[src/rtl/dom_sqscmul_gf2n_pipe_if.sv]
// Valid/ready share bus for the masked GF(2^N) square-scale multiplier.
// The master drives operand shares and randomness; the slave returns result shares.
interface dom_sqscmul_gf2n_pipe_if #(
    parameter int N      = 2,
    parameter int SHARES = 2
);
    localparam int NPAIR = SHARES * (SHARES - 1) / 2;

    logic                    InValidxSI;
    logic                    InReadyxSO;
    logic [N*SHARES-1:0]     _XxDI;
    logic [N*SHARES-1:0]     _YxDI;
    logic [N*NPAIR-1:0]      _ZxDI;
    logic                    OutValidxSO;
    logic                    OutReadyxSI;
    logic [N*SHARES-1:0]     _QxDO;

    modport master (
        output InValidxSI, _XxDI, _YxDI, _ZxDI, OutReadyxSI,
        input  InReadyxSO, OutValidxSO, _QxDO
    );

    modport slave (
        input  InValidxSI, _XxDI, _YxDI, _ZxDI, OutReadyxSI,
        output InReadyxSO, OutValidxSO, _QxDO
    );
endinterface

[src/rtl/dom_sqscmul_gf2n_pipe.sv]
// DOM-indep masked Q = X*Y ^ sqsc(X^Y) over GF(2^N) (N = 2 or 4), normal basis.
// Optional randomness-usage counter port RndCntxDO when DOM_SQSCMUL_RND_CNT_EN is defined.
module dom_sqscmul_gf2n_pipe #(
    parameter int N       = 2,
    parameter int SHARES  = 2,
    parameter int OUT_REG = 0
) (
    input  logic ClkxCI,
    input  logic RstxSI,
    dom_sqscmul_gf2n_pipe_if.slave bus_io
`ifdef DOM_SQSCMUL_RND_CNT_EN
    ,
    output logic [31:0] RndCntxDO
`endif
);

    localparam int NPAIR = SHARES * (SHARES - 1) / 2;
    localparam int NTERM = SHARES + 1;  // SHARES product terms plus one sqsc term per domain

    if (N != 2 && N != 4) begin : g_bad_n
        $error("dom_sqscmul_gf2n_pipe: N must be 2 or 4");
    end
    if (SHARES < 2) begin : g_bad_shares
        $error("dom_sqscmul_gf2n_pipe: SHARES must be >= 2");
    end
    if (OUT_REG != 0 && OUT_REG != 1) begin : g_bad_oreg
        $error("dom_sqscmul_gf2n_pipe: OUT_REG must be 0 or 1");
    end

    // GF(2^2) normal-basis cells {W^2, W}; identity is 2'b11 and N = W^2.
    function automatic logic [1:0] gf4_mul(input logic [1:0] x, input logic [1:0] y);
        logic e;
        e = (x[1] ^ x[0]) & (y[1] ^ y[0]);
        return {(x[1] & y[1]) ^ e, (x[0] & y[0]) ^ e};
    endfunction

    function automatic logic [1:0] gf4_sq(input logic [1:0] x);
        return {x[0], x[1]};
    endfunction

    function automatic logic [1:0] gf4_scl_n(input logic [1:0] x);
        return {x[0], x[1] ^ x[0]};
    endfunction

    function automatic logic [1:0] gf4_scl_n2(input logic [1:0] x);
        return {x[1] ^ x[0], x[1]};
    endfunction

    function automatic logic [1:0] gf4_sqsc(input logic [1:0] x);
        return gf4_scl_n(gf4_sq(x));
    endfunction

    // GF(2^4) built as a tower over the GF(2^2) cells above.
    function automatic logic [3:0] gf16_mul(input logic [3:0] x, input logic [3:0] y);
        logic [1:0] e;
        e = gf4_scl_n(gf4_mul(x[3:2] ^ x[1:0], y[3:2] ^ y[1:0]));
        return {gf4_mul(x[3:2], y[3:2]) ^ e, gf4_mul(x[1:0], y[1:0]) ^ e};
    endfunction

    function automatic logic [3:0] gf16_sq_scl(input logic [3:0] x);
        return {gf4_sq(x[3:2] ^ x[1:0]), gf4_scl_n2(gf4_sq(x[1:0]))};
    endfunction

    logic [N-1:0]        x_s    [SHARES];
    logic [N-1:0]        y_s    [SHARES];
    logic [N-1:0]        z_s    [NPAIR];
    logic [N-1:0]        term_d [SHARES][NTERM];
    logic [N-1:0]        term_q [SHARES][NTERM];
    logic [N*SHARES-1:0] q_comb;
    logic                v1_q;
    logic                v1_d;
    logic                s1_ready;
    logic                accept;

    for (genvar p = 0; p < NPAIR; p++) begin : g_z
        assign z_s[p] = bus_io._ZxDI[p*N +: N];
    end

    for (genvar i = 0; i < SHARES; i++) begin : g_dom
        assign x_s[i] = bus_io._XxDI[i*N +: N];
        assign y_s[i] = bus_io._YxDI[i*N +: N];

        if (N == 2) begin : g_sq2
            assign term_d[i][SHARES] = gf4_sqsc(x_s[i] ^ y_s[i]);
        end else begin : g_sq4
            assign term_d[i][SHARES] = gf16_sq_scl(x_s[i] ^ y_s[i]);
        end

        for (genvar j = 0; j < SHARES; j++) begin : g_term
            logic [N-1:0] prod;
            if (N == 2) begin : g_m2
                assign prod = gf4_mul(x_s[i], y_s[j]);
            end else begin : g_m4
                assign prod = gf16_mul(x_s[i], y_s[j]);
            end

            if (j == i) begin : g_inner
                assign term_d[i][j] = prod;
            end else begin : g_cross
                localparam int PA = (i < j) ? i : j;
                localparam int PB = (i < j) ? j : i;
                localparam int ZI = PA * SHARES - PA * (PA + 1) / 2 + (PB - PA - 1);
                // Blinded by the pair's Z before the register; never merged with other cross terms here.
                assign term_d[i][j] = prod ^ z_s[ZI];
            end
        end
    end

    assign accept            = bus_io.InValidxSI & s1_ready;
    assign bus_io.InReadyxSO = s1_ready;
    assign v1_d              = s1_ready ? bus_io.InValidxSI : v1_q;

    // NOTE: sequential state uses non-blocking assignments so every register samples pre-edge values.
    always_ff @(posedge ClkxCI) begin
        if (RstxSI) begin
            v1_q <= 1'b0;
            // NOTE: the term array is a handful of pipeline flops, not a RAM, so clearing it on reset is cheap and keeps _QxDO at 0.
            for (int i = 0; i < SHARES; i++) begin
                for (int j = 0; j < NTERM; j++) begin
                    term_q[i][j] <= '0;
                end
            end
        end else begin
            v1_q <= v1_d;
            if (accept) begin
                term_q <= term_d;
            end
        end
    end

    // NOTE: q_comb gets a full default before accumulation so no latch is inferred.
    always_comb begin
        q_comb = '0;
        for (int i = 0; i < SHARES; i++) begin
            for (int j = 0; j < NTERM; j++) begin
                q_comb[i*N +: N] = q_comb[i*N +: N] ^ term_q[i][j];
            end
        end
    end

    if (OUT_REG != 0) begin : g_oreg
        logic                v2_q;
        logic                v2_d;
        logic                s2_ready;
        logic                adv2;
        logic [N*SHARES-1:0] q2_q;

        assign s2_ready = ~v2_q | bus_io.OutReadyxSI;
        assign s1_ready = ~v1_q | s2_ready;
        assign adv2     = v1_q & s2_ready;
        assign v2_d     = s2_ready ? v1_q : v2_q;

        always_ff @(posedge ClkxCI) begin
            if (RstxSI) begin
                v2_q <= 1'b0;
                q2_q <= '0;
            end else begin
                v2_q <= v2_d;
                if (adv2) begin
                    q2_q <= q_comb;
                end
            end
        end

        assign bus_io.OutValidxSO = v2_q;
        assign bus_io._QxDO       = q2_q;
    end else begin : g_noreg
        assign s1_ready           = ~v1_q | bus_io.OutReadyxSI;
        assign bus_io.OutValidxSO = v1_q;
        assign bus_io._QxDO       = q_comb;
    end

`ifdef DOM_SQSCMUL_RND_CNT_EN
    localparam logic [32:0] RND_INC = 33'(N * NPAIR);

    logic [31:0] rnd_cnt_q;
    logic [31:0] rnd_cnt_d;
    logic [32:0] rnd_sum;

    // Saturates at all-ones instead of wrapping.
    assign rnd_sum   = {1'b0, rnd_cnt_q} + RND_INC;
    assign rnd_cnt_d = rnd_sum[32] ? 32'hFFFF_FFFF : rnd_sum[31:0];

    always_ff @(posedge ClkxCI) begin
        if (RstxSI) begin
            rnd_cnt_q <= '0;
        end else if (accept) begin
            rnd_cnt_q <= rnd_cnt_d;
        end
    end

    assign RndCntxDO = rnd_cnt_q;
`endif

endmodule

[src/flat_wrapper.sv]
// flat-port wrapper written by rule: the top's interface ports become plain ports
module dom_sqscmul_gf2n_pipe_flat 
#(
    parameter int N       = 2,
    parameter int SHARES  = 2,
    parameter int OUT_REG = 0
)
  (ClkxCI, RstxSI, bus_io_InValidxSI, bus_io__XxDI, bus_io__YxDI, bus_io__ZxDI, bus_io_OutReadyxSI, bus_io_InReadyxSO, bus_io_OutValidxSO, bus_io__QxDO);
  dom_sqscmul_gf2n_pipe_if #(.N(N), .SHARES(SHARES)) bus_io_i ();
  input  logic ClkxCI;
  input  logic RstxSI;
  input wire logic [$bits(bus_io_i.InValidxSI)-1:0] bus_io_InValidxSI;
  input wire logic [$bits(bus_io_i._XxDI)-1:0] bus_io__XxDI;
  input wire logic [$bits(bus_io_i._YxDI)-1:0] bus_io__YxDI;
  input wire logic [$bits(bus_io_i._ZxDI)-1:0] bus_io__ZxDI;
  input wire logic [$bits(bus_io_i.OutReadyxSI)-1:0] bus_io_OutReadyxSI;
  output wire logic [$bits(bus_io_i.InReadyxSO)-1:0] bus_io_InReadyxSO;
  output wire logic [$bits(bus_io_i.OutValidxSO)-1:0] bus_io_OutValidxSO;
  output wire logic [$bits(bus_io_i._QxDO)-1:0] bus_io__QxDO;
  assign bus_io_i.InValidxSI = bus_io_InValidxSI;
  assign bus_io_i._XxDI = bus_io__XxDI;
  assign bus_io_i._YxDI = bus_io__YxDI;
  assign bus_io_i._ZxDI = bus_io__ZxDI;
  assign bus_io_i.OutReadyxSI = bus_io_OutReadyxSI;
  assign bus_io_InReadyxSO = bus_io_i.InReadyxSO;
  assign bus_io_OutValidxSO = bus_io_i.OutValidxSO;
  assign bus_io__QxDO = bus_io_i._QxDO;
  dom_sqscmul_gf2n_pipe #(.N(N), .SHARES(SHARES), .OUT_REG(OUT_REG)) u_core (.ClkxCI(ClkxCI), .RstxSI(RstxSI), .bus_io(bus_io_i));
endmodule
[config.mk]
export PLATFORM = asap7
export DESIGN_NAME = dom_sqscmul_gf2n_pipe_flat
export DESIGN_NICKNAME = d
export VERILOG_FILES = /design/src/rtl/dom_sqscmul_gf2n_pipe_if.sv /design/src/rtl/dom_sqscmul_gf2n_pipe.sv /design/src/flat_wrapper.sv
export SDC_FILE = /design/constraint.sdc
export NUM_CORES = 1
export LEC_CHECK = 0
export BUFFER_PORTS_ARGS = -buffer_cell BUFx4_ASAP7_75t_R
export CORE_MARGIN = 1.5
export CORE_UTILIZATION = 56
export CORNER = BC
export DETAILED_ROUTE_END_ITERATION = 7
export GPL_TIMING_DRIVEN = 0
export PLACE_DENSITY_LB_ADDON = 0.15
export SLEW_MARGIN = 20
export SYNTH_ARGS = -nofsm -noshare
export SYNTH_HDL_FRONTEND = slang
export SYNTH_SLANG_ARGS = --single-unit
[constraint.sdc]
# times in ps, capacitances in fF
create_clock -name ClkxCI -period 160 [get_ports ClkxCI]
set_clock_uncertainty 10 [all_clocks]
set_input_delay 16 -clock ClkxCI [delete_from_list [all_inputs] [get_ports ClkxCI]]
set_output_delay 16 -clock ClkxCI [all_outputs]
set_load 2 [all_outputs]
==> Flow_metrics.wiki, run 1 <==
{| class="wikitable"
! Metric !! Value
|-
| Result of the run || complete, but fails checks
|-
| Failing checks || negative setup slack
|-
| Root buffer cell || BUFx2_ASAP7_75t_R
|-
| Total routing usage reported by global routing || 0.0465
|-
| TritonRoute pass-1 iters || 2
|-
| Share of the cycle needed by the critical path after routing || 1.03
|-
| Leakage dissipation || approximately 13 nW
|-
| Overall overflow remaining after global route || 0
|-
| Diodes inserted || 0
|-
| Count of buffers from port buffering || 16
|-
| Final antenna-violating net count || 0
|-
| Synthesized-area fraction occupied by xor and xnor cells || 0.286
|-
| Register bit count reported by yosys || 13
|-
| Horizontal extent of the die || around 8.1 um
|-
| Total power draw || 0.000406 W
|-
| Overall die area || 66.0 um2
|-
| Via count || 948
|-
| Cell type contributing the most total cell area after synthesis || DFFHQNx1_ASAP7_75t_R
|-
| Most frequent cell after synthesis || XNOR2x2_ASAP7_75t_R
|-
| Element type at the critical path end || output port
|-
| Proportion of register bits with asynchronous set or reset after synthesis || 0
|-
| Final Util || 0.757
|-
| Crit. Startpoint || u_core.term_q[7]$_SDFFE_PP0P_
|-
| Synthesized-area fraction occupied by ao, oa, aoi and oai cells || 0.175
|-
| Crit Path Class || flop to output port
|-
| Setup-violating endpoint count in the final report || 3
|-
| Area share of the largest cell type after synthesis || 0.258
|-
| Number of buffers inserted during clock tree synthesis || 3
|-
| Final Critical Period || 164 ps
|-
| Type of the most critical hold path || primary input to flop
|-
| TritonCTS sink count || 13
|-
| Layout overhead on the synthesized area || 27.1%
|-
| CTS max path bufs || 2
|-
| Share of final-layout standard cells stronger than drive strength 1 || 0.557
|-
| Worst voltage drop across the vdd grid || 11100 uV
|-
| Top-level port count || 20
|-
| Max Cap Violations || 0
|-
| Main synth FF type || DFFHQNx1_ASAP7_75t_R
|-
| Worst reg2reg endpoint || u_core.term_q[4]$_SDFFE_PP0P_
|-
| Average detailed-routed wire length per instance || 1.30 um
|-
| Pin count of the biggest net entering global routing || 11
|-
| Die boundary height || 8.12 um
|-
| Cell count after synthesis || 110
|-
| Largest family of logic cells by synthesized area || XOR/XNOR gates
|-
| Post-synthesis cell area || between 10 and 15 um2
|-
| Final Max Slew Viols || 0
|-
| Worst-Skew Late Latency || 30 ps
|-
| Number of hold-slack violations in the final timing report || 0
|-
| Distinct cell type count of the synthesized netlist || 21
|-
| Ratio of total power to cell area || approximately 22000 nW/um2
|-
| Wirelength, routed || 229 um
|-
| Core footprint || 24.7 um2
|-
| 1st-iter DRT viols || 27
|-
| Data arrival time at the worst-slack endpoint || between 100 and 150 ps
|-
| Wire length of the first global-routing pass || about 400 um
|-
| Synth Warn # || 1
|-
| Worst rel slew slack || 0.870
|-
| CP Capture Point || bus_io__QxDO[1]
|-
| Number of rows created at floorplan || 18
|-
| Worst endpoint required time || 134 ps
|-
| Total half-perimeter wirelength after legalization and detailed placement || approximately 180 um
|-
| DRC viols || 0
|-
| Initial Util || 0.596
|-
| Final worst setup slack || -4.15 ps
|-
| Final GP Congestion || roughly 0.49
|-
| Seq/Total Area, Yosys || 0.258
|-
| Number of global-route vias before repair || between 900 and 1000
|-
| Synth area leaders || DFFHQNx1_ASAP7_75t_R, XNOR2x2_ASAP7_75t_R, XOR2x2_ASAP7_75t_R
|-
| Reg2reg path depth || 6
|-
| Kind of launch point of the worst setup path || flop
|-
| Setup repair after global routing missed its margin || true
|-
| Max Clock Freq || about 6000 MHz
|-
| Total Nets Final || 155
|-
| Start of the worst register-to-register path || u_core.bus_io.OutValidxSO$_SDFFE_PP0P_
|-
| Mapped Avg Cell Area || 0.134 um2
|-
| Peak fanout along the critical path || 2
|-
| Non-Filler Cell Area, Final || around 19 um2
|-
| Vias per inst || 5.39
|-
| Number of H-tree levels || 1
|-
| Clock tree from TritonCTS || built
|-
| Actual slew at the worst max-slew pin || 41.5 ps
|-
| R2R Setup Slk || about 11 ps
|-
| Total nets after synthesis || 124
|-
| Commonest cells in the synthesized netlist || XNOR2x2_ASAP7_75t_R, INVx1_ASAP7_75t_R, DFFHQNx1_ASAP7_75t_R
|-
| Post-place instance area || 17.4 um2
|-
| Arithmetic-cell share of the synthesized area counting full adders, half adders and majority gates || 0
|-
| Clk pin slew, worst setup/hold paths || 17 ps
|-
| Simple-gate share of the synthesized area || 0.181
|}
## critical path: stages (launching register included)
cell and delay [ps]:
DFFHQNx1_ASAP7_75t_R 42, XOR2x2_ASAP7_75t_R 28, XNOR2x2_ASAP7_75t_R 25, BUFx6f_ASAP7_75t_R 12
## flip-flops by register name, summed over array words and instances (netlist names)
name / cells
u_core.term_q: 12
u_core.bus_io.OutValidxSO: 1
## how the worst min path moves through the flow
stage | from | end | cells after the start
floorplan | bus_io_InValidxSI | u_core.bus_io.OutValidxSO$_SDFFE_PP0P_ | 2
global placement | RstxSI | u_core.bus_io.OutValidxSO$_SDFFE_PP0P_ | 2
detailed placement | RstxSI | u_core.bus_io.OutValidxSO$_SDFFE_PP0P_ | 2
CTS | RstxSI | u_core.term_q[10]$_SDFFE_PP0P_ | 3
global route | RstxSI | u_core.term_q[10]$_SDFFE_PP0P_ | 3
finish | RstxSI | u_core.term_q[10]$_SDFFE_PP0P_ | 3
## metrics by stage
stage / setup WS, ps / setup TNS [ps] / hold WS (ps) / std cells
final: -4.15 / -8.38 / 1.00 / 176
after floorplan: 13.7 / 0 / 7.65 / 110
after global placement: 11.1 / 0 / 21.1 / 162
after CTS: -5.93 / -11.5 / 0.678 / 175
after global routing: -9.42 / -26.9 / 0.0266 / 176
after detailed placement: 9.24 / 0 / 21.2 / 162
## cell families after synthesis
family	count (synthesis)
AOI/OAI and AO/OA	21
DFF	13
and+or+nand+nor	29
buffers and inverters	21
xor gates and xnor gates	26
## placed cells by master (no fill, tap or decap), types with 5 or more instances in the layout
| cell type | instances |
|---|---|
| AND2x2_ASAP7_75t_R | 5 |
| AND3x1_ASAP7_75t_R | 7 |
| AO21x1_ASAP7_75t_R | 6 |
| BUFx2_ASAP7_75t_R | 8 |
| BUFx3_ASAP7_75t_R | 7 |
| BUFx4_ASAP7_75t_R | 12 |
| BUFx6f_ASAP7_75t_R | 8 |
| DFFHQNx1_ASAP7_75t_R | 13 |
| INVx1_ASAP7_75t_R | 15 |
| NAND2x1_ASAP7_75t_R | 6 |
| OA211x2_ASAP7_75t_R | 6 |
| XNOR2x2_ASAP7_75t_R | 16 |
| XOR2x2_ASAP7_75t_R | 8 |
## routing by layer
layer | part of all wire | wire length (um) | global-route usage
M7 | 0 | 0 | 0
M6 | 0 | 0 | 0
M5 | 0.035 | 8 | 0.0256
M4 | 0.083 | 19 | 0.0178
M3 | 0.46 | 105 | 0.0871
M2 | 0.41 | 95 | 0.0975
## report_power, final
| group | internal [W] | switching [W] | total, W |
|---|---|---|---|
| clock | 0.0000332 | 0.0000388 | 0.0000721 |
| sequential | 0.000137 | 0.00000725 | 0.000145 |
| combinational | 0.000124 | 0.0000655 | 0.000189 |
| total | 0.000294 | 0.000112 | 0.000406 |
## layout make-up
class,instances,area (um2)
clock buffers,4,0.292
fillers,125,5.99
repair buffers,26,2.64
flip-flops and latches,13,3.79
multi-input cells,76,9.42
well taps,36,1.05
inverters,15,0.656
plain buffers,6,0.831
## repair_timing
action	in CTS	in global routing
setup buffers	6	1
resized for setup	8	0
endpoints found under the hold margin	5	0
pin swaps	4	3
hold buffers	3	0
setup endpoints to repair	4	4
cloned	0	0
No activity file was read; power rests on OpenSTA's default activity.
==> run 2: changes to the inputs <==
--- a/config.mk
+++ b/config.mk
@@ -5,7 +5,7 @@
 export SDC_FILE = /design/constraint.sdc
 export NUM_CORES = 1
 export LEC_CHECK = 0
-export BUFFER_PORTS_ARGS = -buffer_cell BUFx4_ASAP7_75t_R
+export BUFFER_PORTS_ARGS = -buffer_cell BUFx2_ASAP7_75t_R
 export CORE_MARGIN = 1.5
 export CORE_UTILIZATION = 56
 export CORNER = BC
==> run 2 against run 1 <==
Net effect: combinational power shrank 9%; sequential cell count is the same; design area shrank 3.1%; largest cell class unchanged; utilization shrank 2.4 points; first-iteration DRC count shrank 22%; the flow still finishes with violations (negative setup slack); global-route usage shrank 0.22 points; register-to-register slack gained 2 ps.
==> Flow_metrics.wiki, run 2 (synthesis results as in run 1) <==
{| class="wikitable"
! Metric !! Value
|-
| Result of the run || complete, but fails checks
|-
| Failing checks || negative setup slack
|-
| Total Nets Final || 155
|-
| Share of the cycle needed by the critical path after routing || 1.04
|-
| Final antenna-violating net count || 0
|-
| Family with the most delay on the worst path || XOR/XNOR gates
|-
| Worst-Skew Late Latency || between 20 and 30 ps
|-
| Top-level port count || 20
|-
| Data arrival time at the worst-slack endpoint || 140 ps
|-
| Worst endpoint required time || 134 ps
|-
| Total half-perimeter wirelength after legalization and detailed placement || roughly 180 um
|-
| Share of final-layout standard cells stronger than drive strength 1 || 0.557
|-
| Total routing usage reported by global routing || 0.0443
|-
| Biggest cell delay along the critical path || 43 ps
|-
| Worst rel slew slack || 0.874
|-
| Diodes inserted || 0
|-
| Final Critical Period || 166 ps
|-
| Max Cap Violations || 0
|-
| Peak fanout along the critical path || 2
|-
| Number of buffers inserted during clock tree synthesis || 3
|-
| Type of the most critical hold path || primary input to flop
|-
| Average detailed-routed wire length per instance || 1.28 um
|-
| Via count || 942
|-
| Horizontal extent of the die || 8.12 um
|-
| Count of buffers from port buffering || 16
|-
| Actual slew at the worst max-slew pin || between 40 and 50 ps
|-
| Worst voltage drop across the vdd grid || 10100 uV
|-
| Overall die area || around 66 um2
|-
| Final Max Slew Viols || 0
|-
| CTS max path bufs || 2
|-
| Leakage dissipation || 12.5 nW
|-
| Final GP Congestion || 0.487
|-
| Vias per inst || approximately 5.4
|-
| Kind of launch point of the worst setup path || flop
|-
| Element type at the critical path end || output port
|-
| Number of rows created at floorplan || 18
|-
| Die boundary height || 8.12 um
|-
| Post-place instance area || about 17 um2
|-
| Setup repair after global routing missed its margin || true
|-
| Overall overflow remaining after global route || 0
|-
| Crit Path Class || flop to output port
|-
| Wirelength, routed || 225 um
|-
| Number of global-route vias before repair || ~940
|-
| Crit path cell chain || XOR2x2 > XNOR2x2 > BUFx3
|-
| Highest-count cells in the layout ignoring fill and taps || BUFx2_ASAP7_75t_R, XNOR2x2_ASAP7_75t_R, INVx1_ASAP7_75t_R
|-
| Most frequent standard cell in the layout excluding fill and tap cells || BUFx2_ASAP7_75t_R
|-
| 1st-iter DRT viols || 21
|-
| R2R Setup Slk || 13 ps
|-
| DRC viols || 0
|-
| Wire length of the first global-routing pass || 387 um
|-
| Clk pin slew, worst setup/hold paths || 18 ps
|-
| Layout overhead on the synthesized area || 23.1%
|-
| Clock tree from TritonCTS || built
|-
| Final worst setup slack || -6.08 ps
|-
| Number of H-tree levels || 1
|-
| TritonRoute pass-1 iters || 2
|-
| Pin count of the biggest net entering global routing || 11
|-
| Number of hold-slack violations in the final timing report || 0
|-
| Core footprint || 24.7 um2
|-
| Root buffer cell || BUFx2_ASAP7_75t_R
|-
| Total power draw || 0.000390 W
|-
| Max Clock Freq || around 6000 MHz
|-
| Bufs and invs on worst path || 1
|-
| Max FFs per register || 12
|-
| TritonCTS sink count || 13
|-
| Number of inserted filler cells in the final layout || 135
|-
| Non-Filler Cell Area, Final || 18.1 um2
|-
| Setup-violating endpoint count in the final report || 4
|-
| Ratio of total power to cell area || 21600 nW/um2
|-
| Crit path max-delay cell type || DFFHQNx1_ASAP7_75t_R
|-
| Largest reg by FF count || u_core.term_q
|-
| Initial Util || 0.596
|}
==> run 2: cell count changes in the layout (fill, tap and decap cells not counted) <==
cell	previous run	this run
BUFx3_ASAP7_75t_R	7	11
BUFx4_ASAP7_75t_R	12	0
BUFx2_ASAP7_75t_R	8	20
BUFx6f_ASAP7_75t_R	8	4
==> run 2: path summary, 6_finish.rpt <==
check	cells past startpoint	start	endpoint
worst min register to register	1	u_core.term_q[11]$_SDFFE_PP0P_	u_core.term_q[11]$_SDFFE_PP0P_
worst max-delay path	3	u_core.term_q[7]$_SDFFE_PP0P_	bus_io__QxDO[1]
worst max register to register	6	u_core.bus_io.OutValidxSO$_SDFFE_PP0P_	u_core.term_q[5]$_SDFFE_PP0P_
worst min-delay path	3	RstxSI	u_core.term_q[3]$_SDFFE_PP0P_
==> run 2: metal layers <==
metal	track usage	vias to the layer above	wire length [um]	part of all wire
M6	0	0	0	0
M7	0	-	0	0
M3	0.0866	40	101	0.45
M1	-	411	-	-
M2	0.0925	485	95	0.42
M4	0.0160	6	22	0.098
M5	0.0206	0	6	0.027
==> run 2: final cells by class <==
class,count,area (um2),share of cell area
Tap cell,36,1.05,0.0580
Multi-Input combinational cell,76,9.42,0.521
Inverter,15,0.656,0.0363
Clock buffer,4,0.292,0.0161
Sequential cell,13,3.79,0.210
Buffer,6,0.831,0.0459
Timing Repair Buffer,26,2.06,0.114
==> run 2: metrics by stage <==
step / hold slack [ps] / TNS, ps / utilization / cells / worst slack (ps)
6_report: 0.532 / -11.2 / 0.733 / 176 / -6.08
5_1_grt: 1.20 / -23.6 / 0.733 / 176 / -9.21
4_1_cts: 0.883 / -12.0 / 0.730 / 175 / -6.24
3_5_place_dp: 21.0 / 0 / 0.686 / 162 / 10.2
3_3_place_gp: 21.2 / 0 / 0.686 / 162 / 10.9
2_1_floorplan: 7.65 / 0 / - / 110 / 13.7
==> run 2: what timing repair did <==
| action | 4_1_cts | 5_1_grt |
|---|---|---|
| hold buffers | 3 | 0 |
| pin swaps | 4 | 1 |
| gates resized for setup | 4 | 0 |
| endpoints found under the hold margin | 5 | 0 |
| endpoints found under the setup margin | 4 | 4 |
| setup buffers | 6 | 1 |
==> run 2: power breakdown <==
| group | internal [W] | switching, W | total, W |
|---|---|---|---|
| clock network | 0.0000332 | 0.0000395 | 0.0000728 |
| logic | 0.000109 | 0.0000632 | 0.000172 |
| registers | 0.000137 | 0.00000738 | 0.000145 |
| total | 0.000280 | 0.000110 | 0.000390 |
==> run 2: worst register-to-register path, stage delays in order, from the launching register on <==
cell and delay, ps:
DFFHQNx1_ASAP7_75t_R 39, OR2x2_ASAP7_75t_R 19, BUFx6f_ASAP7_75t_R 14, NAND2x2_ASAP7_75t_R 9, BUFx6f_ASAP7_75t_R 18, AND3x1_ASAP7_75t_R 20, AO21x2_ASAP7_75t_R 12
==> run 3: changes to the inputs <==
--- a/constraint.sdc
+++ b/constraint.sdc
@@ -3,4 +3,4 @@
 set_clock_uncertainty 10 [all_clocks]
 set_input_delay 16 -clock ClkxCI [delete_from_list [all_inputs] [get_ports ClkxCI]]
 set_output_delay 16 -clock ClkxCI [all_outputs]
-set_load 2 [all_outputs]
+set_load 10 [all_outputs]
==> run 3 against run 2 <==
Net effect: the run still ends with negative setup slack unresolved; power grew 12%; sequential cell count stayed put; critical endpoint unchanged; global-route usage unchanged; final cell count unchanged; clock power hardly changed; die area unchanged; utilization rose by 0.95 points; largest power group unchanged; setup slack got worse by 4.5 ps; via count shrank 0.21%; wire length rose by 0.44%.
==> Flow_metrics.wiki, run 3 (synthesis results as in run 1) <==
{| class="wikitable"
! Metric !! Value
|-
| Result of the run || complete, but fails checks
|-
| Failing checks || negative setup slack
|-
| Initial Util || 0.596
|-
| Leakage dissipation || 12.8 nW
|-
| Final GP Congestion || 0.487
|-
| Final worst setup slack || -10.6 ps
|-
| Highest-count cells in the layout ignoring fill and taps || BUFx2_ASAP7_75t_R, XNOR2x2_ASAP7_75t_R, INVx1_ASAP7_75t_R
|-
| Most frequent standard cell in the layout excluding fill and tap cells || BUFx2_ASAP7_75t_R
|-
| DRC viols || 0
|-
| Count of buffers from port buffering || 16
|-
| Crit path cell chain || XOR2x2 > XNOR2x2 > BUFx6f
|-
| Diodes inserted || 0
|-
| Total power draw || 0.000439 W
|-
| Wirelength, routed || roughly 230 um
|-
| Clock tree from TritonCTS || built
|-
| Total Nets Final || 155
|-
| Kind of launch point of the worst setup path || flop
|-
| Number of buffers inserted during clock tree synthesis || 3
|-
| Actual slew at the worst max-slew pin || approximately 40 ps
|-
| Layout overhead on the synthesized area || 24.7%
|-
| Length of routed M3 wiring || about 100 um
|-
| Core footprint || 24.7 um2
|-
| Data arrival time at the worst-slack endpoint || 145 ps
|-
| Post-place instance area || 16.9 um2
|-
| Max FFs per register || 12
|-
| Biggest cell delay along the critical path || 43 ps
|-
| Top-level port count || 20
|-
| Area occupied by multi-input gates || 9.42 um2
|-
| Worst voltage drop across the vdd grid || roughly 11000 uV
|-
| Final cell count without fillers || about 180
|-
| Routed M4 length || 21 um
|-
| Final Critical Period || 171 ps
|-
| Non-Filler Cell Area, Final || 18.3 um2
|-
| Final Max Slew Viols || 0
|-
| TritonRoute pass-1 iters || 2
|-
| Overall overflow remaining after global route || 0
|-
| 1st-iter DRT viols || 20
|-
| Share of the cycle needed by the critical path after routing || 1.07
|-
| Worst-Skew Late Latency || between 20 and 30 ps
|-
| Root buffer cell || BUFx2_ASAP7_75t_R
|-
| Dpl cells || 162
|-
| Setup-violating endpoint count in the final report || 4
|-
| Bufs and invs on worst path || 1
|-
| Peak fanout along the critical path || 2
|-
| CTS max path bufs || 2
|-
| M2 routed wirelength after detailed routing || approximately 96 um
|-
| Die boundary height || 8.12 um
|-
| Type of the most critical hold path || primary input to flop
|-
| Total half-perimeter wirelength after legalization and detailed placement || 175 um
|-
| Pin count of the biggest net entering global routing || 11
|-
| Worst endpoint required time || 134 ps
|-
| Largest reg by FF count || u_core.term_q
|-
| FF+latch area || 3.79 um2
|-
| Element type at the critical path end || output port
|-
| Crit path max-delay cell type || DFFHQNx1_ASAP7_75t_R
|-
| Overall die area || between 60 and 70 um2
|-
| Via count || 940
|-
| Number of inserted filler cells in the final layout || 133
|-
| Max Clock Freq || 5860 MHz
|-
| Number of global-route vias before repair || approximately 950
|-
| Number of H-tree levels || 1
|-
| Max Cap Violations || 0
|-
| Ratio of total power to cell area || 23900 nW/um2
|-
| TritonCTS sink count || 13
|-
| Number of hold-slack violations in the final timing report || 0
|-
| Worst rel slew slack || 0.874
|-
| Setup repair after global routing missed its margin || true
|-
| Vias per inst || 5.34
|-
| Total routing usage reported by global routing || 0.0443
|-
| Average detailed-routed wire length per instance || 1.28 um
|-
| Wire length of the first global-routing pass || 388 um
|-
| Worst slack, placed || 10.2 ps
|-
| Clk pin slew, worst setup/hold paths || 18 ps
|-
| Horizontal extent of the die || 8.12 um
|-
| Final antenna-violating net count || 0
|-
| Family with the most delay on the worst path || XOR/XNOR gates
|-
| Crit Path Class || flop to output port
|-
| Number of rows created at floorplan || 18
|-
| Share of final-layout standard cells stronger than drive strength 1 || 0.557
|}
## run 3: changes by cell type in the layout (fill, tap and decap cells not counted)
cell / delta
BUFx3_ASAP7_75t_R: -4
BUFx6f_ASAP7_75t_R: +4
## run 3: path summary, 6_finish.rpt
check	end	startpoint	cells past startpoint	slack, ps
worst max register to register	u_core.term_q[5]$_SDFFE_PP0P_	u_core.bus_io.OutValidxSO$_SDFFE_PP0P_	6	13
worst min register to register	u_core.term_q[11]$_SDFFE_PP0P_	u_core.term_q[11]$_SDFFE_PP0P_	1	36
worst max-delay path	bus_io__QxDO[1]	u_core.term_q[7]$_SDFFE_PP0P_	3	-11
worst min-delay path	u_core.term_q[3]$_SDFFE_PP0P_	RstxSI	3	0.6
## run 3: cell type report
| class | count | area share |
|---|---|---|
| multi-input cells | 76 | 0.514 |
| well taps | 36 | 0.0573 |
| flip-flops and latches | 13 | 0.207 |
| plain buffers | 6 | 0.0453 |
| clock buffers | 4 | 0.0159 |
| inverters | 15 | 0.0358 |
| repair buffers | 26 | 0.125 |
## run 3: per-stage QoR
step	TNS, ps	util	hold slack [ps]
2_1_floorplan	0	-	7.65
3_3_place_gp	0	0.686	21.2
3_5_place_dp	0	0.686	21.0
4_1_cts	-28.8	0.739	0.883
5_1_grt	-41.4	0.743	1.24
6_report	-29.3	0.743	0.619
## run 3: what timing repair did
action                                 4_1_cts  5_1_grt
hold buffers                                 3        0
endpoints found under the hold margin        5        0
gates resized for setup                     12        0
setup endpoints to repair                    4        4
pin swaps                                    3        0
setup buffers                                6        1
## run 3: worst register-to-register path, delay by kind of cell (launching register included)
kind	cells	stage delay (ps)
simple gates	3	48
compound gates	1	12
buf+inv	2	31
flops	1	39
## run 3: routing by layer
layer / vias up / track usage / share of wire
M1: 411 / - / -
M2: 488 / 0.0914 / 0.42
M3: 35 / 0.0871 / 0.45
M4: 6 / 0.0166 / 0.093
M5: 0 / 0.0206 / 0.027
M6: 0 / 0 / 0
M7: - / 0 / 0
## run 3: report_power, final
group,total [W],switching (W),internal (W)
clock network,0.0000727,0.0000395,0.0000332
registers,0.000145,0.00000739,0.000137
logic,0.000221,0.0000999,0.000121
total,0.000439,0.000147,0.000292
